[src/rtl/camera_ctrl_fsm.sv]
`default_nettype none
// ============================================================================
//  Module   : camera_ctrl_fsm
//  Function : Top-level capture sequencer of the digital camera. Handles the
//             Init request, exposure (Start/Expose/Erase) and the two-row
//             readout strobe sequence (NRE_1, NRE_2, ADC), driven by the
//             Ovf5/Ovf4 pulses from the exposure timer/counter.
//  Options  : CAM_TIMEOUT_EN - adds an exposure watchdog that raises a
//             sticky Fault and aborts to IDLE after TIMEOUT_CYCLES cycles.
//  Revision : 1.0 - initial release
// ============================================================================
module camera_ctrl_fsm #(
    parameter int unsigned STEP_CYCLES    = 1,
    parameter int unsigned TIMEOUT_CYCLES = 64
) (
    input  logic clk_i,
    input  logic rst_i,
    input  logic init_i,
    input  logic ovf5_i,
    input  logic ovf4_i,
    output logic start_o,
    output logic erase_o,
    output logic expose_o,
    output logic nre_1_o,
    output logic nre_2_o,
    output logic adc_o,
    output logic busy_o,
    output logic fault_o
);

    // Last count value of a readout step (each step lasts STEP_CYCLES cycles).
    localparam logic [3:0] c_STEP_LAST = 4'(STEP_CYCLES - 1);

    typedef enum logic [3:0] {
        ST_IDLE     = 4'd0,
        ST_EXPOSE   = 4'd1,
        ST_R1       = 4'd2,
        ST_R2       = 4'd3,
        ST_R3       = 4'd4,
        ST_R4       = 4'd5,
        ST_R5       = 4'd6,
        ST_R6       = 4'd7,
        ST_R7       = 4'd8,
        ST_R8       = 4'd9,
        ST_WAIT_END = 4'd10
    } state_t;

    state_t     state_q, state_d;
    logic [3:0] step_q, step_d;
    logic       done_q, done_d;

    // Registered Moore outputs: next values are decoded from the next state.
    logic start_q,  start_d;
    logic erase_q,  erase_d;
    logic expose_q, expose_d;
    logic nre_1_q,  nre_1_d;
    logic nre_2_q,  nre_2_d;
    logic adc_q,    adc_d;
    logic busy_q,   busy_d;

    logic w_step_done;

`ifdef CAM_TIMEOUT_EN
    localparam logic [7:0] c_TO_LAST = 8'(TIMEOUT_CYCLES - 1);
    logic [7:0] to_q, to_d;
    logic       fault_q, fault_d;
`endif

    assign w_step_done = (step_q == c_STEP_LAST);

    // State, step counter, done flag and output registers.
    always_ff @(posedge clk_i or posedge rst_i) begin
        if (rst_i) begin
            state_q  <= ST_IDLE;
            step_q   <= 4'd0;
            done_q   <= 1'b0;
            start_q  <= 1'b0;
            erase_q  <= 1'b1;
            expose_q <= 1'b0;
            nre_1_q  <= 1'b1;
            nre_2_q  <= 1'b1;
            adc_q    <= 1'b0;
            busy_q   <= 1'b0;
        end else begin
            state_q  <= state_d;
            step_q   <= step_d;
            done_q   <= done_d;
            start_q  <= start_d;
            erase_q  <= erase_d;
            expose_q <= expose_d;
            nre_1_q  <= nre_1_d;
            nre_2_q  <= nre_2_d;
            adc_q    <= adc_d;
            busy_q   <= busy_d;
        end
    end

`ifdef CAM_TIMEOUT_EN
    // Exposure watchdog counter and sticky fault flag.
    always_ff @(posedge clk_i or posedge rst_i) begin
        if (rst_i) begin
            to_q    <= 8'd0;
            fault_q <= 1'b0;
        end else begin
            to_q    <= to_d;
            fault_q <= fault_d;
        end
    end
`endif

    // Next-state logic, readout step timing and Ovf4 latching.
    always_comb begin
        state_d = state_q;
        step_d  = step_q;
        done_d  = done_q;
`ifdef CAM_TIMEOUT_EN
        to_d    = to_q;
        fault_d = fault_q;
`endif
        case (state_q)
            ST_IDLE: begin
                if (init_i) begin
                    state_d = ST_EXPOSE;
                    step_d  = 4'd0;
`ifdef CAM_TIMEOUT_EN
                    to_d    = 8'd0;
`endif
                end
            end
            ST_EXPOSE: begin
                // Ovf5 wins over a watchdog expiry on the same edge.
                if (ovf5_i) begin
                    state_d = ST_R1;
                    step_d  = 4'd0;
                end
`ifdef CAM_TIMEOUT_EN
                else if (to_q == c_TO_LAST) begin
                    state_d = ST_IDLE;
                    fault_d = 1'b1;
                end else begin
                    to_d = to_q + 8'd1;
                end
`endif
            end
            ST_R1, ST_R2, ST_R3, ST_R4, ST_R5, ST_R6, ST_R7: begin
                if (w_step_done) begin
                    state_d = state_t'(state_q + 4'd1);
                    step_d  = 4'd0;
                end else begin
                    step_d = step_q + 4'd1;
                end
            end
            ST_R8: begin
                // An Ovf4 arriving on the final edge counts as already seen,
                // otherwise WAIT_END would wait for a pulse that has passed.
                if (w_step_done) begin
                    step_d  = 4'd0;
                    state_d = (done_q || ovf4_i) ? ST_IDLE : ST_WAIT_END;
                end else begin
                    step_d = step_q + 4'd1;
                end
            end
            ST_WAIT_END: begin
                if (ovf4_i) begin
                    state_d = ST_IDLE;
                end
            end
            default: begin
                state_d = ST_IDLE;
                step_d  = 4'd0;
            end
        endcase

        // Done flag: cleared on every IDLE entry, set by Ovf4 outside IDLE.
        if (state_d == ST_IDLE) begin
            done_d = 1'b0;
        end else if (ovf4_i && (state_q != ST_IDLE)) begin
            done_d = 1'b1;
        end
    end

    // Output decode of the state being entered.
    always_comb begin
        start_d  = 1'b1;
        erase_d  = 1'b0;
        expose_d = 1'b0;
        nre_1_d  = 1'b1;
        nre_2_d  = 1'b1;
        adc_d    = 1'b0;
        busy_d   = (state_d != ST_IDLE);
        case (state_d)
            ST_IDLE: begin
                start_d = 1'b0;
                erase_d = 1'b1;
            end
            ST_EXPOSE: expose_d = 1'b1;
            ST_R1:     nre_1_d  = 1'b0;
            ST_R2: begin
                nre_1_d = 1'b0;
                adc_d   = 1'b1;
            end
            ST_R3:     nre_1_d  = 1'b0;
            ST_R5:     nre_2_d  = 1'b0;
            ST_R6: begin
                nre_2_d = 1'b0;
                adc_d   = 1'b1;
            end
            ST_R7:     nre_2_d  = 1'b0;
            default: begin
                // R4, R8 and WAIT_END: Start held, all strobes inactive.
            end
        endcase
    end

    assign start_o  = start_q;
    assign erase_o  = erase_q;
    assign expose_o = expose_q;
    assign nre_1_o  = nre_1_q;
    assign nre_2_o  = nre_2_q;
    assign adc_o    = adc_q;
    assign busy_o   = busy_q;

`ifdef CAM_TIMEOUT_EN
    assign fault_o = fault_q;
`else
    assign fault_o = 1'b0;
`endif

endmodule
`default_nettype wire

[config.mk]
export PLATFORM = ihp-sg13g2
export DESIGN_NAME = camera_ctrl_fsm
export DESIGN_NICKNAME = d
export VERILOG_FILES = /design/src/rtl/camera_ctrl_fsm.sv
export SDC_FILE = /design/constraint.sdc
export NUM_CORES = 1
export LEC_CHECK = 0
export BUFFER_PORTS_ARGS = -buffer_cell sg13g2_buf_2
export CORE_MARGIN = 24
export CORE_UTILIZATION = 29
export DETAILED_ROUTE_END_ITERATION = 6
export PLACE_DENSITY = 0.5
export SETUP_SLACK_MARGIN = 0.05
export SYNTH_ARGS = -nofsm -noshare
export SYNTH_HDL_FRONTEND = slang
export SYNTH_SLANG_ARGS = --single-unit
[constraint.sdc]
create_clock -name clk_i -period 1.5 [get_ports clk_i]
set_input_delay 0.3 -clock clk_i [delete_from_list [all_inputs] [get_ports clk_i]]
set_output_delay 0.3 -clock clk_i [all_outputs]
set_load 0.1 [all_outputs]
==> results of run 1 <==
-- registers in the layout, summed over array words and instances (netlist names) --
name / cells
busy_o: 1
step_q: 4
nre_1_o: 1
done_q: 1
erase_o: 1
adc_o: 1
state_q: 4
expose_o: 1
nre_2_o: 1
-- power by group --
| group | total, mW | internal (mW) | switching, mW |
|---|---|---|---|
| combinational | 0.954 | 0.310 | 0.644 |
| sequential | 0.892 | 0.795 | 0.0970 |
| clock | 0.218 | 0.124 | 0.0938 |
-- logic make-up after synthesis --
family                 Yosys count
AND/OR/NAND/NOR                 33
AO/OA/AOI/OAI                   25
flip-flops                      15
buffers and inverters           14
XOR/XNOR                         3
multiplexers                     2
other                            1
-- placed cells by master, fill, tap and decap left out, types with 3 or more instances in the layout --
master     n
buf_1      6
nor2_1     6
inv_1      8
buf_2     11
o21ai_1   11
nand2_1    5
a21oi_1    6
a21oi_2    3
and2_1     3
nor2b_1    3
a21o_1     3
buf_4      5
dfrbpq_1  15
nor3_1     3
-- synthesized netlist by cell type (all sizes together), types with 2 or more instances --
master,instances,area (um^2)
mux2,2,36.29
and2,3,27.22
inv,8,45.36
a21o,3,38.10
nor2,6,43.55
nand3,2,18.14
o21ai,11,99.79
nor3,3,27.22
and3,2,25.40
dfrbpq,15,734.8
a22oi,2,21.70
a21oi,9,97.98
buf,6,81.65
xnor2,2,29.03
nor4,3,54.43
or4,2,30.84
nand2,6,47.17
nor2b,3,27.22
-- worst paths after layout --
kind,startpoint,endpoint,depth (start not counted)
max,state_q[1]$_DFF_PP0_,done_q$_DFFE_PP0P_,6
min,done_q$_DFFE_PP0P_,done_q$_DFFE_PP0P_,2
max reg2reg,state_q[1]$_DFF_PP0_,done_q$_DFFE_PP0P_,6
min reg2reg,done_q$_DFFE_PP0P_,done_q$_DFFE_PP0P_,2
max in group asynchronous,rst_i,nre_2_o$_DFF_PP1_,3
min in group asynchronous,rst_i,state_q[2]$_DFF_PP0_,2
-- per-layer routing --
| metal | vias up | GRT usage | routed length (um) |
|---|---|---|---|
| Metal1 | 362 | - | - |
| Metal4 | 0 | 0 | 52 |
| Metal3 | 10 | 0.04348 | 1206 |
| Metal5 | - | 0 | 0 |
| Metal2 | 314 | 0.07085 | 1251 |
-- metrics by stage --
stage | utilization | hold slack [ps] | cells | total power, mW
floorplan | - | 281.6 | 93 | 1.699
global placement | 0.3249 | 336.2 | 104 | 1.854
detailed placement | 0.3249 | 333.0 | 104 | 1.847
CTS | 0.3407 | 344.3 | 110 | 2.072
global route | 0.3407 | 339.2 | 110 | 2.210
finish | 0.3407 | 335.3 | 110 | 2.064
-- tightest hold or removal path: stages, from the launching register on --
cell      delay, ps
dfrbpq_1        200
a21oi_1          60
a21oi_1          40
-- area by class of cell --
| cell class | count | share of cell area |
|---|---|---|
| Tie cell | 1 | 0.004320 |
| Clock buffer | 5 | 0.04320 |
| Multi-Input combinational cell | 63 | 0.3996 |
| Inverter | 8 | 0.02700 |
| Timing Repair Buffer | 17 | 0.08531 |
| Sequential cell | 15 | 0.4374 |
| Clock inverter | 1 | 0.003240 |
==> impl_metrics.toml, run 1 <==
[route]
drt-wirelength-per-cell_um = 22.81
postRouteAntennaNets = 0
first_pass_iters = 4
drtIter0Drc = 40
drc = 0
vias = 686
via_per_inst = 6.236
routed_wl_mm = 2.509

[sta]
drv_slew = 0
setup_viol = 0
drv_fanout = 0
setup_ws_ps = 310.2
post-route-period-util = 0.7932
rsz0062_at_grt = "no"
relSlewSlack = 0.8744
worst_pin_slew_ps = 315.0
hold_violations = 0
fin_setup_tns_ps = 0
min_period_ps = 1190
finClkSkew_ps = 1.997
fmax_mhz = 840.5

[worst_setup_path]
arrival_ps = 1250
startpoint_type = "register"
required_ps = 1560
crit_chain = "buf_1, nor4_1, mux2_1, a22oi_1, and3_1, a21oi_1"
slowest_stage = "dfrbpq_1"
rrSetupSlack_ps = 310
slowest_delay_ps = 230
crit_path_max_fanout = 8
path_buf_inv = 1
endpoint_kind = "register"
crit_family = "simple AND/OR/NAND/NOR gates"
path_class = "register to register"

[worst_hold_path]
holdCritPathClass = "register to register"

[placement]
place_congestion = 0.4720
dpl_worst_slack_ps = 316.6
dp.final_hpwl_mm = 1.951
placed_area_mm2 = 0.001602
port_buffers = 11

[yosys]
seq_area_frac_synth = 0.4771
synth-simple-area-share = 0.2167
synth-xor-area-share = 0.02827
synth_area_mm2 = 0.001540
yosysWarnings = 1
netlist_instances = 93
synth_area_per_cell_um2 = 16.56
synth_compound_area_frac = 0.1672
synth_nets = 98
synth_ff_type = "dfrbpq_1"
ys_types = 30
synth_comb_area_leader = "simple AND/OR/NAND/NOR gates"
synth.area.mux_share = 0.02356
ys_ff_latch = 15

[die]
fp.coreArea_mm2 = 0.004932
core.rowCount = 18
die_y_um = 120.9
nWellTaps = 0
die_x_um = 120.9
ios = 13
die-area_mm2 = 0.01461
initial_core_util = 0.3124

[cts]
hold_buffers = 0
cts_buffer_depth = 2
clkLatencyLatePin_ps = 180
cts_htree_levels = 2
cts_resized = 0
cts-root-buf = "buf_4"
clk_pin_slew_ps = 40
cts_tree = "done"
cts_buffers = 5
cts_sinks = 15
post-cts-setup-buffers = 0

[pwr]
power_leakage_nw = 208.4
peakVddDrop_uv = 5931
power_density_mw_per_mm2 = 1228

[cells_and_area]
num-fill-cells = 331
area_growth_pct = 9.069
multi_input_area_um2 = 671.3
regArea_um2 = 734.8
drive_gt1_frac = 0.2182
postLayoutCellArea_mm2 = 0.001680
diodes = 0
num-nets-final = 116

[grt]
grt_use_total = 0.02777
antenna_found_initial = 0
grt_start_max_net_pins = 9
grt_pass1_wl_mm = 4.255
gr-total-overflow = 0
grt_pass1_vias = 701

[outcome]
outcome = "finished, final reports clean"

[run]
maxCapViolCount = 0
No activity file was read; power rests on OpenSTA's default activity.
==> run 2: changes to the inputs <==
clock period = 1.1 ns   (was 1.5 ns; I/O delays follow)
==> impl_metrics.toml, run 2 (synthesized netlist as in run 1, its figures left out) <==
[grt]
gr-total-overflow = 0
antenna_found_initial = 0
grt_start_max_net_pins = 9
grt_pass1_vias = 806
grt_pass1_wl_mm = 4.759
grt_use_total = 0.03061

[worst_hold_path]
worstHoldStart = "ovf4_i"
min_path_cells = 3
holdCritPathClass = "input port to register"

[route]
drtIter0Drc = 29
first_pass_iters = 4
routed_wl_mm = 2.876
drt-wirelength-per-cell_um = 21.46
postRouteAntennaNets = 0
top_layer = "Metal4"
drc = 0
wl_metal3_mm = 1.386
vias = 767
drt-metal2-wl_mm = 1.484
via_per_inst = 5.724
dr_wl_metal4_um = 4

[cells_and_area]
area_growth_pct = 24.03
top_regs = "state_q: 4 flops, step_q: 4 flops"
drive_gt1_frac = 0.2910
num-nets-final = 140
layout_common_cells = "buf_1, buf_2, o21ai_1"
layout_commonest_cell = "buf_1"
diodes = 0

[worst_setup_path]
startpoint = "step_q[0]$_DFFE_PP0P_"
rr_startpoint = "step_q[0]$_DFFE_PP0P_"
endpoint_kind = "register"
r2r_cells = 5
arrival_ps = 1190
startpoint_type = "register"
crit_path_max_fanout = 4
path_class = "register to register"
required_ps = 1170

[outcome]
outcome = "finished with violations"
violations = "setup timing"

[cts]
cts_htree_levels = 2
clk_pin_slew_ps = 40
cts_tree = "done"
cts_sinks = 15
cts_buffers = 5
cts-root-buf = "buf_4"
clkLatencyLatePin_ps = 180
cts_buffer_depth = 2

[sta]
rsz0062_at_grt = "yes"
relSlewSlack = 0.9008
fin_setup_tns_ps = -66.83
drv_slew = 0
finClkSkew_ps = 2.576
fmax_mhz = 890.7
drv_fanout = 0
hold_violations = 0
post-route-period-util = 1.021
setup_viol = 4
worst_pin_slew_ps = 248.7
setup_ws_ps = -22.68
min_period_ps = 1123

[placement]
port_buffers = 11
dp.final_hpwl_mm = 2.206
place_congestion = 0.4713

[die]
core.rowCount = 18
fp.coreArea_mm2 = 0.004932
die_y_um = 120.9
initial_core_util = 0.3124
ios = 13
nWellTaps = 0
die_x_um = 120.9
die-area_mm2 = 0.01461

[pwr]
finalPower_mw = 3.155
power_density_mw_per_mm2 = 1652
peakVddDrop_uv = 10860
power_leakage_nw = 195.7

[run]
maxCapViolCount = 0
run 2: final cells by class:
cell class / count / area, um^2
clock buffer: 5 / 72.58
clock inverter: 1 / 5.443
multi-input combinational: 63 / 694.9
timing repair buffer: 41 / 341.1
inverter: 8 / 45.36
fill: 333 / 3021
tie: 1 / 7.258
sequential: 15 / 743.9
run 2: timing repair:
action                                  4_1_cts  5_1_grt
pin swaps                                     5        7
hold buffers                                  0        0
gates resized for setup                       5        7
setup buffers                                 4        5
endpoints found under the setup margin        6       10
cloned                                        0        0
run 2: path summary, 6_finish.rpt:
check	end	slack, ps
worst max register to register	nre_2_o$_DFF_PP1_	-20
worst min register to register	done_q$_DFFE_PP0P_	330
worst max-delay path	nre_2_o$_DFF_PP1_	-20
min in group asynchronous	step_q[0]$_DFFE_PP0P_	340
worst min-delay path	done_q$_DFFE_PP0P_	270
max in group asynchronous	nre_1_o$_DFF_PP1_	570
run 2: worst max-delay path, cell delays in order (launching register included):
cell and delay (ps):
dfrbpq_2 190, or4_2 290, nor4_2 110, o21ai_1 170
nand2_2 80, mux2_1 160
run 2: stage by stage:
step,hold slack (ps),std cells,utilization,cell area (um^2),setup slack [ps]
2_1_floorplan,281.6,93,-,1542,51.08
3_3_place_gp,326.3,121,0.3539,1745,-20.01
3_5_place_dp,298.4,121,0.3539,1745,-19.60
4_1_cts,256.7,131,0.3786,1867,8.508
5_1_grt,278.5,134,0.3874,1911,-78.37
6_report,269.7,134,0.3874,1911,-22.68
run 2: routing by layer:
metal	vias up	GRT usage
Metal2	351	0.07411
Metal3	4	0.05097
Metal1	412	-
Metal5	-	0
Metal4	0	0
run 2: report_power, final:
| part | total (mW) | switching [mW] | internal, mW |
|---|---|---|---|
| logic | 1.65 | 1.02 | 0.627 |
| clock network | 0.295 | 0.126 | 0.169 |
| registers | 1.21 | 0.114 | 1.10 |
| total | 3.16 | 1.26 | 1.89 |
